`src/rtl/fpu_result_queue.sv`:
```
// rtl/fpu_result_queue.sv - FWFT result buffer behind the FPU core with sticky flags and overflow
// Define FPU_RESQ_IRQ_EN to build the occupancy/exception interrupt state machine; otherwise irq is 0.
module fpu_result_queue #(
  parameter int DEPTH      = 4,
  parameter int IRQ_THRESH = 2
) (
  input  logic                       clk,
  input  logic                       rst_l,
  input  logic                       res_valid,
  input  logic [31:0]                res_data,
  input  logic [4:0]                 res_exc,
  input  logic [3:0]                 res_tag,
  input  logic                       pop,
  input  logic                       clr_flags,
  output logic [31:0]                rd_data,
  output logic [4:0]                 rd_exc,
  output logic [3:0]                 rd_tag,
  output logic                       empty,
  output logic                       full,
  output logic [$clog2(DEPTH):0]     count,
  output logic [4:0]                 fflags,
  output logic                       overflow,
  output logic                       irq
);

  localparam int AW = $clog2(DEPTH);
  localparam int CW = AW + 1;

  if (DEPTH < 2 || (DEPTH & (DEPTH - 1)) != 0 || IRQ_THRESH < 1 || IRQ_THRESH > DEPTH) begin : g_bad_param
    $error("fpu_result_queue: illegal DEPTH/IRQ_THRESH");
  end

  logic [AW-1:0] wr_ptr_q, wr_ptr_d;
  logic [AW-1:0] rd_ptr_q, rd_ptr_d;
  logic [CW-1:0] count_q, count_d;
  logic [4:0]    fflags_q, fflags_d;
  logic          overflow_q, overflow_d;
  logic [40:0]   mem_q [DEPTH];
  logic [40:0]   head;
  logic          push_en, pop_en, drop;

  assign empty = (count_q == '0);
  assign full  = (count_q == CW'(DEPTH));

  // A pop on a full queue frees the slot the concurrent push lands in.
  always_comb begin
    push_en    = res_valid && (!full || pop);
    pop_en     = pop && !empty;
    drop       = res_valid && full && !pop;
    wr_ptr_d   = wr_ptr_q;
    rd_ptr_d   = rd_ptr_q;
    count_d    = count_q;
    fflags_d   = fflags_q;
    overflow_d = overflow_q;
    if (push_en) wr_ptr_d = wr_ptr_q + AW'(1);
    if (pop_en)  rd_ptr_d = rd_ptr_q + AW'(1);
    if (push_en && !pop_en)      count_d = count_q + CW'(1);
    else if (pop_en && !push_en) count_d = count_q - CW'(1);
    // Events in the clearing cycle survive the clear.
    if (clr_flags) begin
      fflags_d   = res_valid ? res_exc : 5'b0;
      overflow_d = drop;
    end else begin
      fflags_d   = fflags_q | (res_valid ? res_exc : 5'b0);
      overflow_d = overflow_q | drop;
    end
  end

  always_ff @(posedge clk or negedge rst_l) begin
    if (!rst_l) begin
      wr_ptr_q   <= '0;
      rd_ptr_q   <= '0;
      count_q    <= '0;
      fflags_q   <= '0;
      overflow_q <= 1'b0;
    end else begin
      wr_ptr_q   <= wr_ptr_d;
      rd_ptr_q   <= rd_ptr_d;
      count_q    <= count_d;
      fflags_q   <= fflags_d;
      overflow_q <= overflow_d;
    end
  end

  always_ff @(posedge clk) begin
    if (push_en) mem_q[wr_ptr_q] <= {res_data, res_exc, res_tag};
  end

  assign head     = mem_q[rd_ptr_q];
  assign rd_data  = empty ? 32'b0 : head[40:9];
  assign rd_exc   = empty ? 5'b0  : head[8:4];
  assign rd_tag   = empty ? 4'b0  : head[3:0];
  assign count    = count_q;
  assign fflags   = fflags_q;
  assign overflow = overflow_q;

`ifdef FPU_RESQ_IRQ_EN
  localparam logic [CW-1:0] THRESH = CW'(IRQ_THRESH);

  typedef enum logic {IRQ_IDLE = 1'b0, IRQ_PEND = 1'b1} irq_state_e;
  irq_state_e state_q, state_d;

  // NV/DZ results interrupt immediately regardless of occupancy.
  always_comb begin
    state_d = state_q;
    case (state_q)
      IRQ_IDLE: if (count_d >= THRESH || (push_en && (res_exc[4] || res_exc[3]))) state_d = IRQ_PEND;
      IRQ_PEND: if (count_d == '0) state_d = IRQ_IDLE;
      default:  state_d = IRQ_IDLE;
    endcase
  end

  always_ff @(posedge clk or negedge rst_l) begin
    if (!rst_l) state_q <= IRQ_IDLE;
    else        state_q <= state_d;
  end

  assign irq = (state_q == IRQ_PEND);
`else
  assign irq = 1'b0;
`endif

endmodule

```
`config.mk`:
```
export PLATFORM = asap7
export DESIGN_NAME = fpu_result_queue
export DESIGN_NICKNAME = d
export VERILOG_FILES = /design/src/rtl/fpu_result_queue.sv
export SDC_FILE = /design/constraint.sdc
export NUM_CORES = 1
export LEC_CHECK = 0
export BUFFER_PORTS_ARGS = -buffer_cell BUFx4_ASAP7_75t_R
export CORE_UTILIZATION = 59
export CORNER = TC
export CTS_CLUSTER_DIAMETER = 50
export DETAILED_ROUTE_END_ITERATION = 10
export PLACE_DENSITY_LB_ADDON = 0.08
export SYNTH_ARGS = -nofsm -noshare
export SYNTH_HDL_FRONTEND = slang
export SYNTH_SLANG_ARGS = --single-unit
```
`constraint.sdc`:
```
# times in ps, capacitances in fF
create_clock -name clk -period 297 [get_ports clk]
set_input_delay 59.4 -clock clk [delete_from_list [all_inputs] [get_ports clk]]
set_output_delay 59.4 -clock clk [all_outputs]
set_load 10 [all_outputs]
```
# After elaboration in Yosys (flattened, before gate mapping)
# Memory sizes are Yosys's and may differ from the RTL's.
# Cells that the tools add are included.
dict set report word_totals {
  ff_bits 13
  ram_bits 164
  inputBits 46
  output_inout_bits 53
  mem_count 1
}
# memory depth width read_ports rd_clocked_by_memory_dff write_ports line
set memory_table {}
lappend memory_table {mem_q 4 41 1 0 1 38} ;# logic [40:0] mem_q [DEPTH];
dict set report classes {
  n_addsub 4
  eq_ne 1
  mux 10
  bitwise_logic 2
  reduce_logical 14
}
# operator count
set op_table {}
lappend op_table {{2-to-1 mux 32 bit} 1}
lappend op_table {{2-to-1 mux 5 bit} 3}
lappend op_table {{logical AND 1 bit} 6}
lappend op_table {{2-to-1 mux 3 bit} 2}
lappend op_table {{zero test 1 bit} 5}
lappend op_table {{OR 5 bit} 1}
lappend op_table {{adder 2 x 1 -> 2 bit, second input constant} 2}
lappend op_table {{2-to-1 mux 4 bit} 1}
lappend op_table {{adder 3 x 1 -> 3 bit, second input constant} 1}
lappend op_table {{equality test 3 bit, second input constant} 1}
lappend op_table {{zero test 3 bit} 1}
lappend op_table {{2-to-1 mux 1 bit} 3}
lappend op_table {{subtractor 3 x 1 -> 3 bit, second input constant} 1}
lappend op_table {{nonzero test 2 bit} 1}
lappend op_table {{logical OR 1 bit} 1}
lappend op_table {{OR 1 bit} 1}

# Logic depth before layout (Yosys ltp)
# Gate-level depths: netlist of the first run.
dict set report depth {
  word_depth 8
  ltp_mapped 7
}

# Worst setup path before layout of the first run
# No wires, ideal clock.
dict set report synth_path {
  path_type {register to output}
  start {register rd_ptr_q[0]}
  end {output port rd_data[14]}
  arrival_ps 232.9
  required_ps 237.6
  setup_slack_ps 4.7
  path_stages_with_launch 7
  cell_sequence {DFFASRHQNx1 -> BUFx2 -> BUFx3 -> BUFx2 -> NAND2x1 -> OA211x2 -> OA21x2}
}
dict set report synth_via {
  elab_chain_cells 2
}
# item line
set synth_rtl {}
lappend synth_rtl {{start, declared} 34} ;# logic [AW-1:0] rd_ptr_q, rd_ptr_d;
lappend synth_rtl {{start signal, assigned} 78} ;# rd_ptr_q <= rd_ptr_d;
lappend synth_rtl {{memory (4 x 41 bit)} --}
lappend synth_rtl {{2-to-1 mux 32 bit} 90} ;# assign rd_data = empty ? 32'b0 : head[40:9];
lappend synth_rtl {{end, declared} 15} ;# output logic [31:0] rd_data,
# No other way between the ends.

# Worst setup path after layout of the first run
dict set report layout_path {
  start {register rd_ptr_q[0]}
  end {output port rd_exc[4]}
}
dict set report layout_via {
  elab_chain_cells 2
}
# item line
set layout_rtl {}
lappend layout_rtl {{memory (4 x 41 bit)} --}
lappend layout_rtl {{2-to-1 mux 5 bit} 91} ;# assign rd_exc = empty ? 5'b0 : head[8:4];
lappend layout_rtl {{end, declared} 16} ;# output logic [4:0] rd_exc,
# No other way between the ends.

==> results.md, run 1 <==
* Status: finished, violations left
* Failing checks: setup timing
* Most common cell after layout, fill and taps aside: DFFHQNx1
* Arr. time, crit path at around 330 ps
* CP Max Fanout at 6
* Initial core utilization at 60.1%
* Fmax achieved at 2590 MHz
* Largest net degree at the start of global routing at 44
* Die area at 265 um^2
* DRC Markers at 0
* Antenna Violating Nets Remaining at 0
* Placed standard-cell area at 132 um^2
* Detailed Route Iter0 Violations at 171
* ANT cells at 0
* Hold WC Path Type: input pin to flip-flop
* Pwr dens at 34600 nW/um^2
* Final #Nets at approximately 1100
* CP Class: flip-flop to output pin
* Slew margin rel. at 60.0%
* Total GRT Usage at 10.6%
* Worst-Skew Late Latency at 85 ps
* Hold Fails Final Rpt at 0
* Commonest non-fill, non-tap cells in the layout: DFFHQNx1, INVx1, OA211x2
* Number of max-cap violations at 0
* H-tree depth at 4
* Worst Hold Launch: res_tag[2]
* Register area share after synthesis at 43.8%
* Reg power frac at 30.3%
* DP Worst Slack at 5.80 ps
* Chip Width at approximately 16 um
* Crit path required time at 238 ps
* Logic pwr share at 57.3%
* WL per Instance at 2.07 um
* Area growth syn-to-layout at 25.1%
* Syn_area_per_cell at between 0.1 and 0.15 um^2
* Core Area at 200 um^2
* CTS root buf: BUFx4
* DR vias/cell at ~7
* Via Count at 8515
* Row count at 52
* Switching share of power at 39.5%
* Final core occ at 75.2%
* Crit share post-route at 130%
* Clk pwr share at 12.4%
* DRT Wirelength at 2460 um
* Worst setup EP type: output pin
* Sw power at 2.06 mW
* Synth Register Bits at 177
* Clock tree buffer depth at 2
* Vias in the first global route at 7577
* VDD IR-drop max at around 0.012 V
* Vert. Die Dim at 16.3 um
* RSZ-0062 raised after global routing: yes
* Reg clk slew, reported paths at 18 ps
* Tmin final at around 390 ps
* Cell Int Power at 3.15 mW
* Fraction of layout cells with a size suffix above 1 at 46.9%
* Synthesized cell area at 120 um^2
* Crit. Startpoint: rd_ptr_q[0]
* Fin worst setup slack at -89.2 ps
* Wl on M2 at 945 um
* Final max-slew violation count at 0
* GP Congestion at 0.546
* Gr ovfl total at 0
* M4 Wirelength at 240 um
* Synth cell types at 26
* CTS tree: done
* I/O Buffers at 97
* Hpwl dp at ~1400 um
* Actual slew at the worst max-slew pin at approximately 130 ps
* Critical R2R Launch: count[2]
* CP startpoint kind: flip-flop
* Synth warn at 1
* Total CTS buffers at 17
* Drt first pass iters at 4
* Syn Inst Count at 929
* Post-Layout Inst Area at between 150 and 200 um^2
* First-pass GRT wire length at 3640 um
* Clock Sinks at 177
* Routed M3 length at between 1000 and 1500 um
* Final setup violation count at 43
* Pleak at 139 nW
* Clock Skews at 5.75 ps
* I/O pin cnt at roughly 100
-- routing by layer --
metal  part of all wire [%]  vias to the layer above  track usage, %
M3                       50                      478            21.6
M5                      2.0                        0            2.26
M7                        0                        -               0
M2                       38                     4624            24.5
M4                      9.7                       61            3.29
M6                        0                        0               0
M1                        -                     3352               -
-- cell type report --
class / count / area, um^2
multi-input cells: 577 / 58.2
flip-flops and latches: 177 / 52.8
fillers: 1004 / 49.6
repair buffers: 188 / 24.5
inverters: 101 / 4.61
clock buffers: 19 / 4.24
well taps: 104 / 3.03
clock inverters: 13 / 2.58
tie cells: 14 / 0.612
-- state kept, by name, summed over array words and instances, names as in the netlist --
signal / count
fflags: 5
wr_ptr_q: 2
rd_ptr_q: 2
mem_q: 164
count: 3
overflow: 1
-- path summary, 6_finish.rpt --
kind                           endpoint  slack (ps)  depth (start not counted)
max in group asynchronous   rd_ptr_q[0]         257                          3
min in group asynchronous     fflags[3]          13                          3
max                           rd_exc[4]         -89                          7
min reg2reg                mem_q[3][38]          66                          2
min                         mem_q[0][2]           4                          2
max reg2reg                 mem_q[1][9]         0.8                          8
-- timing repair --
action,in CTS,in global routing
setup endpoints to repair,45,120
setup buffers,9,16
endpoints found under the hold margin,13,24
pin swaps,32,31
resized for setup,108,77
cloned,5,13
hold buffers,2,16
-- through the flow --
step,power (mW),instances,hold slack [ps],TNS [ps]
final,5.21,1193,4.26,-3378
after CTS,4.96,1150,1.44,-3111
after floorplan,3.71,941,38.2,0
after detailed placement,4.14,1102,65.7,0
after global routing,5.35,1193,0.516,-3819
after global placement,4.12,1102,65.4,0
-- synthesized netlist by cell type, drive strengths merged --
library cell / number / area [um^2]
DFFHQN: 164 / 47.8
AO21: 163 / 15.4
INV: 101 / 4.42
NAND2: 90 / 7.93
OA211: 89 / 10.4
NOR2: 82 / 7.17
BUF: 73 / 6.40
OA21: 47 / 4.80
AND2: 44 / 3.91
AOI21: 43 / 5.02
DFFASRHQN: 13 / 4.93
AO22: 5 / 0.656
OR2: 4 / 0.437
OR3: 4 / 0.350
XNOR2: 3 / 0.481
AND3: 1 / 0.0875
AO32: 1 / 0.117
TIEHI: 1 / 0.0437
TIELO: 1 / 0.0437
-- power groups by stage --
| stage | logic [mW] | registers (mW) | clock network [mW] |
|---|---|---|---|
| 6_report | 2.98 | 1.58 | 0.646 |
| 5_1_grt | 3.08 | 1.60 | 0.670 |
| 4_1_cts | 2.75 | 1.57 | 0.648 |
| 3_5_place_dp | 2.54 | 1.59 | 0 |
| 3_3_place_gp | 2.53 | 1.59 | 0 |
| 2_1_floorplan | 2.14 | 1.57 | 0 |
-- critical path: stages (launching register included) --
cell and delay, ps:
DFFASRHQNx1 72, BUFx6f 31, BUFx12f 21, BUFx12f 18, NAND2x2 8, OA211x2 37, OA21x2 28, BUFx6f 24
-- logic make-up after synthesis --
logic type                synth area share, %
and+or+nand+nor                          16.5
buffers and inverters                    8.99
xor gates and xnor gates                0.400
AOI/OAI and AO/OA                        30.2
DFF                                      43.8
other                                  0.0727
Note: power is estimated with default switching activity, not from simulation.
==> inputs of run 2 (changes only) <==
==> constraint.sdc (replaced) <==
# times in ps, capacitances in fF
create_clock -name clk -period 297 [get_ports clk]
set_input_delay 0 -clock clk [delete_from_list [all_inputs] [get_ports clk]]
set_output_delay 0 -clock clk [all_outputs]
set_load 10 [all_outputs]
==> run 2 against run 1 <==
Compared with the run above:
- the run still ends with setup timing unresolved
- via count up 8.0%
- design area up 4.0%
- final cell count up 13%
- sequential cell count unchanged
- global-route usage up 1.4 points
- sequential power about the same
- maximum frequency up 21%
- critical endpoint is now rd_exc[2]
==> results.md, run 2 (synthesis results as in run 1) <==
* CP Class: flip-flop to output pin
* DRC Markers at 0 (unchanged)
* Fraction of layout cells with a size suffix above 1 at 52.0% (+5.1 points)
* Clk pwr share at 13.1% (+0.7 points)
* Slew margin rel. at 54.0% (-5.9 points)
* Die area at 265 um^2 (unchanged)
* Worst setup EP type: output pin
* DRT Wirelength at 2640 um (+7.1%)
* Cell Int Power at 3.11 mW (-1.1%)
* I/O pin cnt at 99 (unchanged)
* Core Area at 200 um^2 (unchanged)
* Reg power frac at 30.6% (+0.3 points)
* CP startpoint kind: flip-flop
* Clock Skews at 6.23 ps (+0.483 ps)
* Arr. time, crit path at 320 ps (-7 ps)
* Final #Nets at 1279 (+14%)
* VDD IR-drop max at 0.0112 V (-3.6%)
* Largest net degree at the start of global routing at 67 (+52%)
* Gr ovfl total at 0 (unchanged)
* Fmax achieved at 3130 MHz (+21%)
* Antenna Violating Nets Remaining at 0 (unchanged)
* Commonest non-fill, non-tap cells in the layout: BUFx2, DFFHQNx1, INVx1
* Final max-slew violation count at 0 (unchanged)
* Pleak at 140 nW (+0.56%)
* Routed M3 length at 1370 um (+12%)
* Worst-Skew Late Latency at 86 ps (about the same)
* M4 Wirelength at 280 um (+17%)
* Hpwl dp at 1380 um (-2.2%)
* H-tree depth at 4 (unchanged)
* ANT cells at 0 (unchanged)
* I/O Buffers at 97 (unchanged)
* R2R depth at 7 (-1)
* Number of max-cap violations at 0 (unchanged)
* Area growth syn-to-layout at 30.1%
* Logic pwr share at 56.3% (-1.0 points)
* Wl on M2 at 923 um (-2.3%)
* DR vias/cell at 6.81 (-4.6%)
* Hold WC Path Type: input pin to flip-flop
* Reg clk slew, reported paths at 17 ps (about the same)
* Crit share post-route at 108% (-22 points)
* Pwr dens at 32700 nW/um^2 (-5.5%)
* Sw power at 2.00 mW (-2.6%)
* Switching share of power at 39.2% (-0.35 points)
* Vert. Die Dim at 16.3 um (unchanged)
* Row count at 52 (unchanged)
* Buffers & Inverters on Critical Path at 3 (-1)
* Design Power at 5.12 mW (-1.7%)
* First-pass GRT wire length at 4130 um (+13%)
* WL per Instance at 1.95 um (-5.4%)
* Chip Width at 16.3 um (unchanged)
* Fin Setup TNS at -600 ps (+2777 ps)
* CP top delay family: buffers and inverters
* Fin worst setup slack at -22.6 ps (+66.6 ps)
* Max reg flops at 164 (unchanged)
* CP cell instances: BUFx6f -> BUFx6f -> NAND2x1 -> OA211x2 -> OA21x2 -> BUFx4
* Failing checks: setup timing
* Hold Fails Final Rpt at 0 (unchanged)
* Total GRT Usage at 12.0% (+1.4 points)
* Flop2flop setup slack at -3 ps (-3 ps)
* DP Worst Slack at 29.0 ps (+23.2 ps)
* Tmin final at 320 ps (-66.6 ps)
* Worst Hold Depth at 5 (+3)
* RSZ-0062 raised after global routing: yes
* Slowest cell on crit path: DFFASRHQNx1
* CTS tree: done
* Largest Register: mem_q
* Detailed Route Iter0 Violations at 183 (+7.0%)
* Final setup violation count at 52 (+21%)
* Total CTS buffers at 17 (unchanged)
* Actual slew at the worst max-slew pin at 147 ps (+19.0 ps)
* GP Congestion at 0.540 (-1.2%)
* Initial core utilization at 60.1% (unchanged)
* Status: finished, violations left
* CP peak stage delay at 59 ps (-13 ps)
* Drt first pass iters at 4 (unchanged)
* CTS root buf: BUFx4
* Crit path required time at 297 ps (+59 ps)
* Vias in the first global route at 8717 (+15%)
* Via Count at 9194 (+8.0%)
* Crit path depth at 6 (-1)
* Clock Sinks at 177 (unchanged)
* CP Max Fanout at 8 (+2)
* Most common cell after layout, fill and taps aside: BUFx2
* Clock tree buffer depth at 2 (unchanged)
* CP dominant cell by count: BUFx6f
==> run 2: changes by cell type in the layout (fill, tap and decap cells not counted), moves of 5 or more <==
| cell | before | now |
|---|---|---|
| BUFx12f | 14 | 2 |
| BUFx3 | 22 | 16 |
| NAND2x1 | 69 | 84 |
| BUFx6f | 66 | 45 |
| INVx1 | 95 | 100 |
| BUFx4f | 7 | 1 |
| NAND2x2 | 21 | 6 |
| BUFx2 | 18 | 218 |
==> run 2: final timing paths <==
path	start	to
max	rd_ptr_q[0]	rd_exc[2]
min	res_data[19]	mem_q[2][28]
max reg2reg	count[1]	mem_q[2][23]
min reg2reg	mem_q[3][40]	mem_q[3][40]
max in group asynchronous	rst_l	count[1]
min in group asynchronous	rst_l	count[2]
==> run 2: per-stage QoR <==
step / area, um^2 / cells / hold slack (ps) / util (%)
after detailed placement: 130 / 1090 / 7.49 / 65.0
final: 157 / 1350 / 2.93 / 78.2
after floorplan: 121 / 941 / -21.2 / -
after CTS: 155 / 1344 / 0.00808 / 77.5
after global routing: 157 / 1350 / 0.0922 / 78.2
after global placement: 130 / 1090 / 7.23 / 65.0
==> run 2: worst min-delay path, stage by stage <==
cell,delay [ps]
BUFx2,15
BUFx2,18
BUFx4,24
BUFx2,22
AO21x1,21
==> run 2: routing by layer <==
| metal | GRT usage (%) | vias up | part of all wire [%] |
|---|---|---|---|
| M5 | 2.84 | 0 | 2.4 |
| M1 | - | 3665 | - |
| M3 | 26.1 | 540 | 52 |
| M6 | 0 | 0 | 0 |
| M4 | 2.92 | 72 | 11 |
| M7 | 0 | - | 0 |
| M2 | 26.1 | 4917 | 35 |
==> run 2: repair_timing <==
action,CTS,global route
cloned,4,2
hold buffers,215,2
setup endpoints to repair,42,42
pin swaps,2,0
setup buffers,3,2
gates resized for setup,72,32
hold endpoints to repair,189,2
==> run 2: cell type report <==
cell class | instances | area, um^2
multi-input cells | 576 | 57.0
flip-flops and latches | 177 | 52.8
fillers | 958 | 43.6
repair buffers | 346 | 32.3
clock buffers | 23 | 5.07
inverters | 101 | 4.45
well taps | 104 | 3.03
clock inverters | 9 | 1.37
tie cells | 14 | 0.612
==> run 2: power by group through the flow <==
stage / clock, mW / sequential (mW) / combinational (mW)
3_5_place_dp: 0 / 1.60 / 2.49
2_1_floorplan: 0 / 1.57 / 2.14
5_1_grt: 0.690 / 1.59 / 2.98
6_report: 0.668 / 1.57 / 2.88
3_3_place_gp: 0 / 1.59 / 2.48
4_1_cts: 0.670 / 1.57 / 2.80
==> inputs of run 3 (changes only) <==
--- a/config.mk
+++ b/config.mk
@@ -10,6 +10,7 @@
 export CORNER = TC
 export CTS_CLUSTER_DIAMETER = 50
 export DETAILED_ROUTE_END_ITERATION = 10
+export HOLD_SLACK_MARGIN = 15.0
 export PLACE_DENSITY_LB_ADDON = 0.08
 export SYNTH_ARGS = -nofsm -noshare
 export SYNTH_HDL_FRONTEND = slang
==> run 3 against run 2 <==
Compared with the run above:
- first-iteration DRC count down 22%
- clock-buffer cell count unchanged
- design area up 1.3%
- combinational power about the same
- largest power group unchanged
- total power up 0.28%
- core utilization up 1.0 points
- critical path type unchanged
- the run still ends with setup timing unresolved
- via count up 2.5%
- clock skew down 0.24 ps
- sequential share of layout area down 0.43 points
- global-route usage up 0.22 points
- highest routed layer unchanged
- worst setup slack worse by 0.31 ps
==> results.md, run 3 (synthesis results as in run 1) <==
* Clock tree buffer depth at 2 (unchanged)
* Failing checks: setup timing
* Vias in the first global route at 8806 (+1.0%)
* First-pass GRT wire length at 4200 um (+1.7%)
* Drt first pass iters at 3 (-1)
* Final core occ at 79.2% (+1.0 points)
* CTS tree: done
* CTS root buf: BUFx4
* DP Worst Slack at 29.0 ps (unchanged)
* Fin worst setup slack at -23.0 ps (-0.314 ps)
* DRT Wirelength at 2710 um (+2.6%)
* Cell Int Power at 3.12 mW (+0.17%)
* Actual slew at the worst max-slew pin at 147 ps (+0.242 ps)
* Reg power frac at 30.5% (about the same)
* I/O Buffers at 97 (unchanged)
* Largest net degree at the start of global routing at 67 (unchanged)
* Max reg flops at 164 (unchanged)
* CP peak stage delay at 62 ps (+3 ps)
* Hpwl dp at 1380 um (unchanged)
* Gr ovfl total at 0 (unchanged)
* Core Area at 200 um^2 (unchanged)
* Area growth syn-to-layout at 31.8%
* Antenna Violating Nets Remaining at 0 (unchanged)
* Status: finished, violations left
* Most common cell after layout, fill and taps aside: BUFx2
* Buffers & Inverters on Critical Path at 2 (-1)
* Chip Width at 16.3 um (unchanged)
* GP Congestion at 0.540 (unchanged)
* Crit share post-route at 108% (about the same)
* Hold Fails Final Rpt at 0 (unchanged)
* VDD IR-drop max at 0.0113 V (+0.36%)
* Worst-Skew Late Latency at 86 ps (about the same)
* Pleak at 142 nW (+1.3%)
* Total GRT Usage at 12.2% (+0.22 points)
* Clk pwr share at 13.0% (about the same)
* CP top delay family: buffers and inverters
* Pwr dens at 32400 nW/um^2 (-1.0%)
* Logic pwr share at 56.4% (about the same)
* Hold slack at 17.8 ps (+14.8 ps)
* H-tree depth at 4 (unchanged)
* Switching share of power at 39.2% (+0.068 points)
* Clock Skews at 6.00 ps (-0.239 ps)
* DR vias/cell at 6.84 (+0.43%)
* CP Max Fanout at 42 (+34)
* DRC Markers at 0 (unchanged)
* Crit path required time at 297 ps (about the same)
* WL per Instance at 1.96 um (+0.53%)
* Largest Register: mem_q
* Fraction of layout cells with a size suffix above 1 at 53.1% (+1.1 points)
* RSZ-0062 raised after global routing: yes
* ANT cells at 0 (unchanged)
* Detailed Route Iter0 Violations at 142 (-22%)
* Flop2flop setup slack at -3 ps (about the same)
* Number of max-cap violations at 0 (unchanged)
* Total CTS buffers at 17 (unchanged)
* I/O pin cnt at 99 (unchanged)
* Die area at 265 um^2 (unchanged)
* Vert. Die Dim at 16.3 um (unchanged)
* Tmin final at 320 ps (+0.314 ps)
* Final max-slew violation count at 0 (unchanged)
* Clock Sinks at 177 (unchanged)
* Sw power at 2.01 mW (+0.45%)
* Arr. time, crit path at 320 ps (about the same)
* CP Class: flip-flop to output pin
* Reg clk slew, reported paths at 18 ps (about the same)
* CP cell instances: BUFx5 -> OA211x2 -> OA21x2 -> BUFx4
* Final #Nets at 1307 (+2.2%)
* Slowest cell on crit path: DFFASRHQNx1
* # fillers at 962 (+0.42%)
* Final setup violation count at 45 (-13%)
* Worst setup EP type: output pin
* Slew margin rel. at 54.0% (-0.076 points)
* Row count at 52 (unchanged)
* Hold WC Path Type: input pin to flip-flop
* Commonest non-fill, non-tap cells in the layout: BUFx2, DFFHQNx1, INVx1
* CP startpoint kind: flip-flop
* Initial core utilization at 60.1% (unchanged)
* Via Count at 9425 (+2.5%)
* Fmax achieved at 3130 MHz (about the same)
## run 3: cell types whose count changed in the layout (fill, tap and decap cells not counted)
cell   change
BUFx2     +28
## run 3: layout make-up
| cell class | count | area, um^2 | share of cell area, % |
|---|---|---|---|
| clock buffer | 23 | 5.07 | 3.20 |
| timing repair buffer | 374 | 34.3 | 21.6 |
| sequential | 177 | 52.8 | 33.3 |
| inverter | 101 | 4.45 | 2.80 |
| multi-input combinational | 576 | 57.0 | 35.9 |
| tie | 14 | 0.612 | 0.386 |
| tap | 104 | 3.03 | 1.91 |
| clock inverter | 9 | 1.37 | 0.864 |
## run 3: power by group through the flow
stage | logic (mW) | registers, mW | clock network, mW
6_report | 2.90 | 1.57 | 0.667
5_1_grt | 2.99 | 1.59 | 0.690
4_1_cts | 2.80 | 1.57 | 0.670
3_5_place_dp | 2.49 | 1.60 | 0
3_3_place_gp | 2.48 | 1.59 | 0
2_1_floorplan | 2.14 | 1.57 | 0
## run 3: worst reg2reg max path, stage by stage (launching register included)
cell	delay (ps)
DFFASRHQNx1	63
BUFx3	28
NAND2x1	23
OA211x2	36
BUFx10	35
NOR2x1	62
AO21x1	27
BUFx2	20
## run 3: path summary, 6_finish.rpt
check,startpoint,endpoint,cells past startpoint
setup reg to reg,count[1],mem_q[2][21],7
max in group asynchronous,rst_l,rd_ptr_q[0],8
setup / recovery,rd_ptr_q[1],rd_tag[3],4
min in group asynchronous,rst_l,fflags[3],8
hold reg to reg,mem_q[3][40],mem_q[3][40],2
hold / removal,res_data[10],mem_q[0][19],6
## run 3: metrics by stage
| stage | total power, mW | instance area [um^2] | TNS (ps) | instances |
|---|---|---|---|---|
| global route | 5.27 | 159 | -973 | 1378 |
| detailed placement | 4.08 | 130 | 0 | 1090 |
| floorplan | 3.71 | 121 | 0 | 941 |
| global placement | 4.07 | 130 | 0 | 1090 |
| CTS | 5.04 | 156 | -549 | 1356 |
| finish | 5.13 | 159 | -614 | 1378 |
## run 3: routing by layer
layer / vias up / routed length (um) / part of all wire (%) / global-route usage (%)
M1: 3721 / - / - / -
M2: 5060 / 963 / 36 / 26.5
M3: 570 / 1420 / 52 / 26.9
M4: 74 / 265 / 9.8 / 2.86
M5: 0 / 56 / 2.1 / 2.77
M6: 0 / 0 / 0 / 0
M7: - / 0 / 0 / 0
## run 3: timing repair
item                                    in CTS  in global routing
gates resized for setup                     72                 32
endpoints found under the setup margin      42                 42
endpoints found under the hold margin      189                 27
pin swaps                                    2                  1
setup buffers                                3                  2
hold buffers                               227                 18
cloned                                       4                  2
